--- src/rtl/pipe_stage_skid.sv ---
// pipe_stage_skid
// ---------------------------------------------------------------------------
// Generic pipeline-stage register with a valid/ready handshake. A main entry
// register plus a one-deep skid register let the stage keep accepting while
// downstream stalls for one cycle, without any combinational path from
// out_ready back to in_ready. The stage also provides a synchronous flush
// that turns the stage into a bubble, and a saturating counter of stalled
// cycles. Control bits are masked to zero whenever the stage holds a bubble,
// so a killed instruction can never assert RegWrite/MemWrite downstream.
//
// Ports
//   clk        in   1       rising-edge clock
//   reset      in   1       asynchronous, active-high reset
//   flush      in   1       synchronous kill of all held entries
//   in_valid   in   1       upstream entry valid
//   in_ready   out  1       stage can accept (from state flops only)
//   in_data    in   DATA_W  upstream payload
//   in_ctrl    in   CTRL_W  upstream control bits
//   out_valid  out  1       head entry valid
//   out_ready  in   1       downstream accepts head entry
//   out_data   out  DATA_W  head payload
//   out_ctrl   out  CTRL_W  head control bits, zero when out_valid=0
//   stall_cnt  out  STAT_W  cycles with out_valid & !out_ready, saturating
// ---------------------------------------------------------------------------
module pipe_stage_skid #(
  parameter int DATA_W = 32,
  parameter int CTRL_W = 16,
  parameter int STAT_W = 8
) (
  input  logic              clk,
  input  logic              reset,
  input  logic              flush,
  input  logic              in_valid,
  output logic              in_ready,
  input  logic [DATA_W-1:0] in_data,
  input  logic [CTRL_W-1:0] in_ctrl,
  output logic              out_valid,
  input  logic              out_ready,
  output logic [DATA_W-1:0] out_data,
  output logic [CTRL_W-1:0] out_ctrl,
  output logic [STAT_W-1:0] stall_cnt
);

  typedef enum logic [1:0] {
    EMPTY = 2'd0,
    ONE   = 2'd1,
    TWO   = 2'd2
  } state_t;

  state_t            state_reg, state_next;
  logic [DATA_W-1:0] main_data_reg, main_data_next;
  logic [CTRL_W-1:0] main_ctrl_reg, main_ctrl_next;
  logic [DATA_W-1:0] skid_data_reg, skid_data_next;
  logic [CTRL_W-1:0] skid_ctrl_reg, skid_ctrl_next;
  logic [STAT_W-1:0] stall_cnt_reg, stall_cnt_next;

  logic acc;
  logic drn;

  // Handshake flags are decoded purely from the state register.
  assign out_valid = (state_reg != EMPTY);
  assign in_ready  = (state_reg != TWO);
  assign acc       = in_valid & in_ready;
  assign drn       = out_valid & out_ready;

  assign out_data  = main_data_reg;
  assign out_ctrl  = out_valid ? main_ctrl_reg : '0;
  assign stall_cnt = stall_cnt_reg;

  always_ff @(posedge clk or posedge reset) begin
    if (reset) begin
      state_reg     <= EMPTY;
      main_data_reg <= '0;
      main_ctrl_reg <= '0;
      skid_data_reg <= '0;
      skid_ctrl_reg <= '0;
      stall_cnt_reg <= '0;
    end else begin
      state_reg     <= state_next;
      main_data_reg <= main_data_next;
      main_ctrl_reg <= main_ctrl_next;
      skid_data_reg <= skid_data_next;
      skid_ctrl_reg <= skid_ctrl_next;
      stall_cnt_reg <= stall_cnt_next;
    end
  end

  always_comb begin
    state_next     = state_reg;
    main_data_next = main_data_reg;
    main_ctrl_next = main_ctrl_reg;
    skid_data_next = skid_data_reg;
    skid_ctrl_next = skid_ctrl_reg;

    if (flush) begin
      // Flush wins over everything: the incoming entry is dropped and the
      // payload registers keep their stale contents (masked by out_ctrl).
      state_next = EMPTY;
    end else begin
      case (state_reg)
        EMPTY: begin
          if (acc) begin
            state_next     = ONE;
            main_data_next = in_data;
            main_ctrl_next = in_ctrl;
          end
        end
        ONE: begin
          if (acc && drn) begin
            main_data_next = in_data;
            main_ctrl_next = in_ctrl;
          end else if (acc) begin
            // Downstream stalled: park the new entry behind the head.
            state_next     = TWO;
            skid_data_next = in_data;
            skid_ctrl_next = in_ctrl;
          end else if (drn) begin
            state_next = EMPTY;
          end
        end
        TWO: begin
          // in_ready is low here, so only the drain needs handling.
          if (drn) begin
            state_next     = ONE;
            main_data_next = skid_data_reg;
            main_ctrl_next = skid_ctrl_reg;
          end
        end
        default: begin
          state_next = EMPTY;
        end
      endcase
    end
  end

  // Counts stalled cycles including a flush cycle; flush never clears it.
  always_comb begin
    stall_cnt_next = stall_cnt_reg;
    if (out_valid && !out_ready && (stall_cnt_reg != '1)) begin
      stall_cnt_next = stall_cnt_reg + STAT_W'(1);
    end
  end

endmodule
--- config.mk ---
export PLATFORM = asap7
export DESIGN_NAME = pipe_stage_skid
export DESIGN_NICKNAME = d
export VERILOG_FILES = /design/src/rtl/pipe_stage_skid.sv
export SDC_FILE = /design/constraint.sdc
export NUM_CORES = 1
export LEC_CHECK = 0
export BUFFER_PORTS_ARGS = -buffer_cell BUFx2_ASAP7_75t_R
export CAP_MARGIN = 20
export CORE_MARGIN = 1
export CORE_UTILIZATION = 58
export CORNER = WC
export CTS_CLUSTER_DIAMETER = 50
export DETAILED_ROUTE_END_ITERATION = 12
export PLACE_DENSITY = 0.83
export SLEW_MARGIN = 15
export SYNTH_ARGS = -nofsm -noshare
export SYNTH_HDL_FRONTEND = slang
export SYNTH_SLANG_ARGS = --single-unit
--- constraint.sdc ---
# times in ps, capacitances in fF
create_clock -name clk -period 655 [get_ports clk]
set_clock_uncertainty 5 [all_clocks]
set_input_delay 131 -clock clk [delete_from_list [all_inputs] [get_ports clk]]
set_output_delay 131 -clock clk [all_outputs]
set_load 1 [all_outputs]
---- After elaboration in Yosys (flattened, before gate mapping) ----
Cells that the tools add are included.
W data, S select, Z words.
storage, ports and cells
  register bits after elaboration ......... 106
  bits of input ports ..................... 53
  output and inout port bits .............. 58
  logic and storage cells ................. 48
operators by class
  add/subtract/negate cells ............... 1
  equality and inequality tests ........... 11
  mux-type cells .......................... 16
  bitwise gates (word level) .............. 4
  reduce and logical (&&, ||, !) cells .... 10
operators with widths
  cell                   count
  $mux W32               3
  $pmux W32 S3           1
  $mux W16               4
  $pmux W16 S3           1
  $mux W2                6
  $ne A3 B3 Y1 const B   3
  $add A8 B1 Y8 const B  1
  $ne A2 B2 Y1 const B   4
  $ne A8 B8 Y1 const B   1
  $reduce_and A4 Y1      2
  $pmux W2 S3            1
  $reduce_and A5 Y1      1
  $ne A4 B4 Y1 const B   1
  $logic_and A1 B1 Y1    3
  $reduce_bool A3 Y1     1
  $and A1 B1 Y1          2
  $eq A2 B1 Y1 const B   1
  $eq A2 B2 Y1 const B   1
  $logic_not A2 Y1       1
  $not A1 Y1             2
  $reduce_bool A2 Y1     1
  $logic_not A1 Y1       1

---- Longest topological paths before layout ----
Gate-level depths: netlist (run 1).
  depth after elaboration ................. 7
  gate-level depth with buffers ........... 7
  gate-level depth less buffers ........... 4

---- Least setup slack after synthesis (run 1) ----
Ideal clock, no wire load.
  kind .................................... register to output
  from .................................... register state_reg[0]
  to ...................................... output out_ctrl[10]
  arrival time ............................ 261.9 ps
  data required time ...................... 519.0 ps
  slack ................................... 257.1 ps
  cell stages (with the launch flop) ...... 5
  buffers on the path ..................... 2
  cells stage by stage .................... DFFASRHQNx1 BUFx6f AND2x2 BUFx2 NOR2x1
between the ends
  word-level cells in the longest chain between the ends .. 2
RTL lines
  element                   line  source
  start: declaration        50    state_t state_reg, state_next;
  start signal: assignment  79    state_reg <= state_next;
  $reduce_bool A2 Y1        61    assign out_valid = (state_reg != EMPTY);
  $mux W16                  67    assign out_ctrl = out_valid ? main_ctrl_reg : '0;
  end: declaration          40    output logic [CTRL_W-1:0] out_ctrl,
Every way passes these cells.

---- Final worst setup path (run 1) ----
  from .................................... register state_reg[0]
  to ...................................... output out_ctrl[0]
The elaborated chain is that of the path after synthesis.

==> flow_summary_export.csv, run 1 <==
group,metric,value,unit
floorplan,fp.dieH,14.3,um
clock_tree,cts_buffers,9,
worst_setup_path,cp_cell_sequence,"AND2x2, NOR2x1, BUFx2",
sta,finalHoldViolations,0,
pwr,power_frac_seq,0.483,
hold_path,min_path_type,"in2reg",
layout,design_area,103,um^2
clock_tree,clk_latency,97,ps
run_status,outcome,"finished, final reports clean",
worst_setup_path,crit_path_max_incr_delay,143,ps
worst_setup_path,crit_path_start_kind,"flip-flop",
global_route,grt_max_degree,68,
placed_design,dpl-instance-area,101,um^2
sta,period_needed,575,ps
layout,area_delta_synth_final,16.6,%
sta,worst_pin_slew,244,ps
detailed_routing,drt_wl_total,1780,um
layout,n_fill_cell,758,
pwr,p_switching,145,uW
worst_setup_path,r2r_setup_slack,137,ps
detailed_routing,vias,6079,
clock_tree,cts_tree,"built",
detailed_routing,drc,0,
sta,rsz0062_at_grt,"no",
clock_tree,clkSlewWorstSetupHoldPaths,44,ps
logic_synthesis,ys_ff_latch,106,
logic_synthesis,syn-instance-count,591,
logic_synthesis,ys_types,26,
pwr,p_per_area,4420,nW/um^2
detailed_routing,ant_nets,0,
placed_design,portBuffers,110,
pwr,ir_drop,1420,uV
clock_tree,htreeDepth,3,
sta,drv_slew,0,
logic_synthesis,synth_area_per_cell,0.150,um^2
worst_setup_path,worst_r2r_path_depth,5,
layout,final_util,0.689,
detailed_routing,firstDrtPassIters,4,
hold_path,holdPathStages,2,
clock_tree,numClockSinks,106,
pwr,power_frac_comb,0.317,
worst_setup_path,crit_cells,3,
global_route,grt.total_usage,0.106,
sta,fmax,1.74,GHz
sta,fin_tns_setup,0,ps
sta,setup_viol,0,
clock_tree,cts_setup_buffers,0,
run,max-cap-violations,0,
pwr,power.leakage,915,nW
worst_setup_path,crit_type,"reg2out",
placed_design,pre_cts_slack,146,ps
logic_synthesis,ys_seq_area_frac,0.454,
floorplan,rows,45,
worst_setup_path,endpoint_kind,"output pin",
hold_path,min_to,"state_reg[0]",
clock_tree,cts_buffer_depth,2,
detailed_routing,vias_per_cell,6.92,
layout,layout.cells.non_filler,879,
worst_setup_path,crit_required,519,ps
pwr,p_int,310,uW
sta,post-route-period-util,0.878,
worst_setup_path,critPathMaxFanout,17,
sta,setup_ws,80.0,ps
detailed_routing,wl_per_cell,2.03,um
worst_setup_path,crit_buf_inv,1,
global_route,grt-busiest-layer,"M2",
detailed_routing,first_iter_violations,205,
global_route,grt_overflow,0,
layout,diodes,0,
global_route,grt_first_pass_wirelength,2860,um
logic_synthesis,ys_warn_count,1,
sta,maxSlewHeadroom,0.238,
layout,finalNetCount,837,
worst_setup_path,crit_slowest_cell,"DFFASRHQNx1",
floorplan,die_x,14.3,um
floorplan,core_area,150,um^2
worst_setup_path,crit_family,"simple AND/OR/NAND/NOR gates",
worst_setup_path,r2r-start,"state_reg[0]",
clock_tree,cts_hold_buffers,0,
pwr,pwr-share-clk,0.200,
global_route,m2_usage,0.232,
clock_tree,cts_resized,0,
floorplan,pin_count,111,
placed_design,dp_hpwl,1220,um
global_route,grt_pass1_vias,5828,
global_route,grtUsagem4,0.0312,
floorplan,start_util,0.591,
floorplan,die-area,206,um^2
worst_setup_path,crit_arrival,439,ps
placed_design,dp.cells,861,
placed_design,gp_congestion,0.539,
clock_tree,cts_root_buffer,"BUFx4",
worst_setup_path,r2r_end,"main_ctrl_reg[4]",
logic_synthesis,synthesis.area,88.4,um^2
global_route,grtUsagem3,0.218,
layout,drive_gt1_frac,0.321,
pwr,swShare,0.318,
hold_path,hold_start,"flush",
==> worst max path at each step <==
stage	endpoint	slack [ps]	startpoint
floorplan	main_ctrl_reg[0]	20	reset
global placement	out_data[3]	154	state_reg[0]
detailed placement	main_ctrl_reg[8]	146	state_reg[0]
CTS	out_ctrl[0]	77	state_reg[0]
global route	out_ctrl[0]	60	state_reg[0]
finish	out_ctrl[0]	80	state_reg[0]
==> through the flow <==
stage	hold slack (ps)	total power, mW
5_1_grt	35.0	0.471
2_1_floorplan	77.1	0.332
3_3_place_gp	81.1	0.363
6_report	40.0	0.456
3_5_place_dp	84.5	0.367
4_1_cts	38.1	0.455
==> cells in the mapped netlist <==
master	instances	area share
XNOR2x2	3	0.0054
OR3x1	4	0.0040
BUFx6f	7	0.012
NOR2x1	19	0.019
TIEHIx1	1	0.00049
OR2x2	1	0.00099
NAND2x1	53	0.052
OR4x1	6	0.0069
OA21x2	50	0.058
AO211x2	48	0.13
XNOR2x1	1	0.0020
AOI21x1	2	0.0026
AO21x2	1	0.0012
BUFx4f	4	0.0053
BUFx2	31	0.026
AND2x2	4	0.0040
NOR3x1	1	0.0018
OAI21x1	49	0.065
AND3x4	1	0.0023
BUFx3	7	0.0069
DFFASRHQNx1	106	0.45
AND3x1	48	0.047
OR5x1	1	0.0013
INVx2	1	0.00066
AO21x1	50	0.049
INVx1	92	0.046
==> worst reg2reg max path, delay by kind of cell, from the launching register on <==
| kind | cells | stage delay, ps |
|---|---|---|
| compound gates | 2 | 109 |
| simple gates | 1 | 48 |
| flops | 1 | 143 |
| buf+inv | 2 | 207 |
==> power groups by stage <==
stage,logic [mW],registers [mW],clock network [mW]
2_1_floorplan,0.113,0.219,0
3_3_place_gp,0.141,0.222,0
3_5_place_dp,0.143,0.224,0
4_1_cts,0.144,0.220,0.0912
5_1_grt,0.152,0.223,0.0957
6_report,0.144,0.220,0.0911
==> placed cells by master (no fill, tap or decap), types with 48 or more instances in the layout <==
cell           n
BUFx2        121
DFFASRHQNx1  106
TIEHIx1      106
INVx1         91
NAND2x1       53
OA21x2        50
AO21x1        49
OAI21x1       49
AND3x1        48
AO211x2       48
==> layer usage <==
metal | vias up | routed length (um) | share of wire
M7 | - | 0 | 0
M6 | 0 | 0 | 0
M5 | 0 | 71 | 0.040
M4 | 72 | 194 | 0.11
M3 | 428 | 895 | 0.50
M2 | 3351 | 622 | 0.35
M1 | 2228 | - | -
==> cell families after synthesis <==
logic type | synth area share
compound gates | 0.302
buf+inv | 0.0955
simple gates | 0.140
flops | 0.454
xor+xnor | 0.00742
other cells | 0.000495
==> final cells by class <==
cell class | count | area [um^2] | area share
clock buffer | 16 | 2.00 | 0.0194
inverter | 93 | 4.13 | 0.0400
multi-input combinational | 342 | 39.8 | 0.386
sequential | 106 | 40.2 | 0.390
tap | 90 | 2.62 | 0.0254
tie | 106 | 4.64 | 0.0450
timing repair buffer | 126 | 9.78 | 0.0949
No activity file was read; power rests on OpenSTA's default activity.
==> inputs of run 2 (changes only) <==
CORE_UTILIZATION = 62   (was 58)
PLACE_DENSITY = 0.87   (was 0.83)
clock period = 735 ps   (was 655 ps; I/O delays follow)
==> run 2 against run 1 <==
  * Sequential power decreased by 11%
  * Core utilization increased by 5.0 points
  * Critical path depth unchanged
  * Register-to-register slack improved by 72 ps
  * Critical endpoint unchanged
  * Cell area decreased by 1.2%
  * Combinational power decreased by 12%
  * Die area decreased by 5.6%
  * Non-clock buffer count decreased by 3
  * Setup slack improved by 21 ps
  * First-iteration DRC count increased by 13%
  * Wire length decreased by 1.5%
  * Clock power decreased by 22%
==> flow_summary_export.csv, run 2 (synthesized netlist as in run 1, its figures left out) <==
group,metric,value,unit
sta,setup_viol,0,
run_status,outcome,"finished, final reports clean",
worst_setup_path,crit_arrival,482,ps
detailed_routing,wl_m2,567,um
layout,diodes,0,
floorplan,start_util,0.641,
floorplan,die-area,194,um^2
clock_tree,cts_resized,0,
clock_tree,clk_latency,98,ps
worst_setup_path,crit_cells,3,
clock_tree,cts_buffers,9,
detailed_routing,first_iter_violations,232,
placed_design,dp_hpwl,1220,um
detailed_routing,vias_per_cell,6.93,
global_route,grt_pass1_vias,5830,
layout,layout.cells.non_filler,872,
clock_tree,cts_tree,"built",
detailed_routing,wl_m3,887,um
clock_tree,cts_root_buffer,"BUFx4",
worst_setup_path,crit_required,583,ps
pwr,p_per_area,3870,nW/um^2
worst_setup_path,crit_buf_inv,1,
floorplan,core_area,138,um^2
floorplan,fp.dieH,13.9,um
clock_tree,cts_setup_buffers,0,
worst_setup_path,cp_cell_sequence,"AND2x2, NOR2x1, BUFx2",
worst_setup_path,crit_slowest_cell,"DFFASRHQNx1",
layout,finalNetCount,834,
worst_setup_path,startpoint,"state_reg[0]",
clock_tree,clkSlewWorstSetupHoldPaths,44,ps
detailed_routing,ant_nets,0,
placed_design,gp_congestion,0.539,
sta,fin_tns_setup,0,ps
sta,drv_slew,0,
clock_tree,htreeDepth,3,
detailed_routing,drt_wl_total,1760,um
hold_path,hold_start,"flush",
pwr,ir_drop,1870,uV
layout,layout_commonest_cell,"BUFx2",
layout,n_fill_cell,695,
global_route,grt_first_pass_wirelength,2850,um
detailed_routing,wl_per_cell,2.02,um
floorplan,pin_count,111,
worst_setup_path,r2r-start,"state_reg[1]",
placed_design,dp.cells,856,
worst_setup_path,crit_path_max_incr_delay,178,ps
layout,final_util,0.739,
clock_tree,numClockSinks,106,
layout,final_cell_mix,"BUFx2, DFFASRHQNx1, TIEHIx1",
detailed_routing,vias,6041,
sta,post-route-period-util,0.863,
floorplan,die_x,13.9,um
hold_path,holdPathStages,2,
worst_setup_path,crit_family,"flip-flops",
sta,period_needed,634,ps
worst_setup_path,endpoint_kind,"output pin",
sta,fmax,1.58,GHz
layout,drive_gt1_frac,0.318,
sta,worst_pin_slew,271,ps
sta,finalHoldViolations,0,
sta,rsz0062_at_grt,"no",
run,max-cap-violations,0,
pwr,power.leakage,890,nW
worst_setup_path,worst_r2r_path_depth,5,
placed_design,portBuffers,110,
detailed_routing,firstDrtPassIters,4,
global_route,grt_overflow,0,
worst_setup_path,critPathMaxFanout,17,
detailed_routing,top_layer,"M5",
detailed_routing,dr_wl_m4,227,um
floorplan,rows,43,
clock_tree,cts_buffer_depth,2,
sta,maxSlewHeadroom,0.152,
worst_setup_path,crit_type,"reg2out",
global_route,grt_max_degree,67,
clock_tree,cts_hold_buffers,0,
hold_path,min_path_type,"in2reg",
detailed_routing,drc,0,
layout,area_delta_synth_final,15.3,%
worst_setup_path,crit_path_start_kind,"flip-flop",
global_route,grt.total_usage,0.113,
==> run 2: cell count changes in the layout (fill, tap and decap cells not counted), sizes merged <==
cell  before  now
INV       93   97
BUF      142  135
==> run 2: metal layers <==
layer  vias to the layer above  GRT usage
M7                           -          0
M6                           0          0
M5                           0     0.0349
M4                          74     0.0421
M3                         459      0.230
M2                        3286      0.248
M1                        2222          -
==> run 2: power breakdown <==
group	switching, mW	internal [mW]	total, mW
sequential	0.0285	0.168	0.196
combinational	0.0582	0.0684	0.127
clock	0.0435	0.0274	0.0709
total	0.130	0.263	0.394
==> run 2: path summary, 6_finish.rpt <==
kind / to / slack, ps
min: state_reg[0] / 57
min in group asynchronous: skid_data_reg[8] / 76
max reg2reg: out_data[20] / 209
max in group asynchronous: skid_ctrl_reg[14] / 434
min reg2reg: stall_cnt[7] / 81
max: out_ctrl[0] / 101
==> run 2: layout make-up <==
class	count	area, um^2	area share
Multi-Input combinational cell	342	39.8	0.390
Tap cell	86	2.51	0.0246
Inverter	93	4.13	0.0405
Sequential cell	106	40.2	0.394
Tie cell	106	4.64	0.0455
Clock inverter	4	0.306	0.00300
Clock buffer	12	1.34	0.0132
Timing Repair Buffer	123	9.04	0.0887
==> run 2: worst reg2reg max path, stage by stage (launching register included) <==
cell         delay (ps)
DFFASRHQNx1         117
INVx2                56
AO21x2               91
BUFx3               124
AO211x2             107
OAI21x1              17
==> run 2: stage by stage <==
stage          hold slack, ps  power (mW)  setup slack (ps)  area [um^2]
6_report                 57.2       0.394               101          102
5_1_grt                  50.5       0.408              86.0          102
4_1_cts                  53.8       0.395               106          102
3_5_place_dp             81.7       0.326               197          100
3_3_place_gp             80.6       0.323               203          100
2_1_floorplan            77.1       0.296              84.4         93.0
==> inputs of run 3 (changes only) <==
CAP_MARGIN = not set   (was 20)
CELL_PAD_IN_SITES_DETAIL_PLACEMENT = 1   (was not set)
CELL_PAD_IN_SITES_GLOBAL_PLACEMENT = 2   (was not set)
CORE_MARGIN = not set   (was 1)
CORE_UTILIZATION = 42   (was 62)
PLACE_DENSITY = not set   (was 0.87)
PLACE_DENSITY_LB_ADDON = 0.1   (was not set)
==> run 3 against run 2 <==
  * Non-clock buffer count down 2
  * Cell count up 2.1%
  * Sequential share of layout area down 0.30 points
  * First-iteration DRC count down 31%
  * Combinational power about the same
  * Cell area up 0.76%
  * Clock-buffer cell count unchanged
  * Critical path type unchanged
==> flow_summary_export.csv, run 3 (synthesized netlist as in run 1, its figures left out) <==
group,metric,value,unit
sta,worst_pin_slew,287,ps
clock_tree,numClockSinks,106,
pwr,ir_drop,1080,uV
worst_setup_path,startpoint,"state_reg[1]",
floorplan,core_area,207,um^2
worst_setup_path,crit_required,583,ps
worst_setup_path,endpoint_kind,"output pin",
worst_setup_path,r2r_setup_slack,194,ps
run,max-cap-violations,0,
detailed_routing,vias_per_cell,6.76,
sta,setup_ws,176,ps
hold_path,min_path_type,"in2reg",
hold_path,hold_start,"flush",
clock_tree,cts_buffers,9,
layout,seqCellArea,40.2,um^2
pwr,swShare,0.330,
sta,fmax,1.79,GHz
global_route,grt_first_pass_wirelength,3030,um
floorplan,fp.dieH,16.5,um
placed_design,portBuffers,110,
worst_setup_path,crit_arrival,407,ps
placed_design,pre_cts_slack,181,ps
global_route,grt_max_degree,68,
detailed_routing,wl_m3,940,um
pwr,p_per_area,3910,nW/um^2
clock_tree,cts_setup_buffers,0,
detailed_routing,wl_m2,788,um
global_route,grt_overflow,0,
layout,drive_gt1_frac,0.316,
sta,fin_tns_setup,0,ps
floorplan,die-area,273,um^2
detailed_routing,drt_wl_total,1930,um
sta,finalHoldViolations,0,
pwr,p_int,268,uW
layout,layout_commonest_cell,"BUFx2",
layout,final_cell_mix,"BUFx2, DFFASRHQNx1, TIEHIx1",
pwr,power.leakage,896,nW
sta,setup_viol,0,
pwr,design_power_total,401,uW
detailed_routing,ant_nets,0,
global_route,grt.total_usage,0.0878,
worst_setup_path,critPathMaxFanout,17,
placed_design,dp_hpwl,1230,um
detailed_routing,dr_wl_m4,122,um
worst_setup_path,r2r-start,"state_reg[0]",
floorplan,start_util,0.427,
worst_setup_path,crit_type,"reg2out",
run_status,outcome,"finished, final reports clean",
clock_tree,cts_buffer_depth,2,
global_route,grt_pass1_vias,5908,
detailed_routing,wl_per_cell,2.17,um
hold_path,holdPathStages,2,
detailed_routing,firstDrtPassIters,3,
layout,multi_input_area,39.8,um^2
clock_tree,cts_resized,0,
floorplan,pin_count,111,
sta,drv_slew,0,
worst_setup_path,crit_path_start_kind,"flip-flop",
pwr,power_frac_seq,0.486,
placed_design,dpl-instance-area,101,um^2
layout,area_delta_synth_final,16.1,%
sta,post-route-period-util,0.761,
detailed_routing,top_layer,"M5",
layout,design_area,103,um^2
clock_tree,cts_tree,"built",
clock_tree,clkSlewWorstSetupHoldPaths,48,ps
pwr,power_frac_comb,0.318,
layout,final_util,0.496,
pwr,p_switching,132,uW
layout,finalNetCount,832,
detailed_routing,drc,0,
worst_setup_path,r2r_end,"out_data[18]",
clock_tree,clk_latency,99,ps
detailed_routing,vias,6013,
clock_tree,cts_hold_buffers,0,
pwr,pwr-share-clk,0.195,
layout,n_fill_cell,1439,
floorplan,die_x,16.5,um
detailed_routing,first_iter_violations,160,
worst_setup_path,worst_r2r_path_depth,5,
placed_design,gp_congestion,0.545,
floorplan,rows,53,
sta,maxSlewHeadroom,0.103,
clock_tree,cts_root_buffer,"BUFx4",
clock_tree,htreeDepth,3,
layout,diodes,0,
sta,period_needed,559,ps
hold_path,min_to,"state_reg[0]",
sta,rsz0062_at_grt,"no",
==> run 3: stage by stage <==
stage | instances | hold WS [ps]
finish | 890 | 52.4
global route | 890 | 44.2
CTS | 890 | 47.8
detailed placement | 874 | 82.6
global placement | 874 | 81.4
floorplan | 696 | 77.1
==> run 3: worst max path at each step <==
stage | endpoint | slack, ps | cells after the start
after floorplan | main_ctrl_reg[0] | 84 | 1
after global placement | out_data[17] | 183 | 6
after detailed placement | out_data[25] | 181 | 6
after CTS | in_ready | 165 | 3
after global routing | in_ready | 151 | 3
final | out_ctrl[0] | 176 | 3
==> run 3: cell type report <==
cell class / count / area share
inverter: 93 / 0.0402
multi-input combinational: 342 / 0.387
timing repair buffer: 121 / 0.0877
tie: 106 / 0.0452
clock buffer: 12 / 0.0143
clock inverter: 4 / 0.00383
tap: 106 / 0.0301
sequential: 106 / 0.391
==> run 3: per-layer routing <==
| layer | GRT usage | vias to the layer above |
|---|---|---|
| M1 | - | 2219 |
| M3 | 0.179 | 265 |
| M5 | 0.0286 | 0 |
| M4 | 0.0208 | 77 |
| M6 | 0 | 0 |
| M7 | 0 | - |
| M2 | 0.201 | 3452 |
==> run 3: worst max-delay path, cell delays in order (launching register included) <==
cell,delay [ps]
DFFASRHQNx1,115
AND2x2,105
NOR2x1,43
BUFx2,41
==> run 3: power groups by stage <==
stage / Clock, mW / Sequential [mW] / Combinational, mW
2_1_floorplan: 0 / 0.195 / 0.101
5_1_grt: 0.0835 / 0.198 / 0.135
6_report: 0.0784 / 0.195 / 0.128
4_1_cts: 0.0799 / 0.195 / 0.129
3_3_place_gp: 0 / 0.198 / 0.127
3_5_place_dp: 0 / 0.199 / 0.128
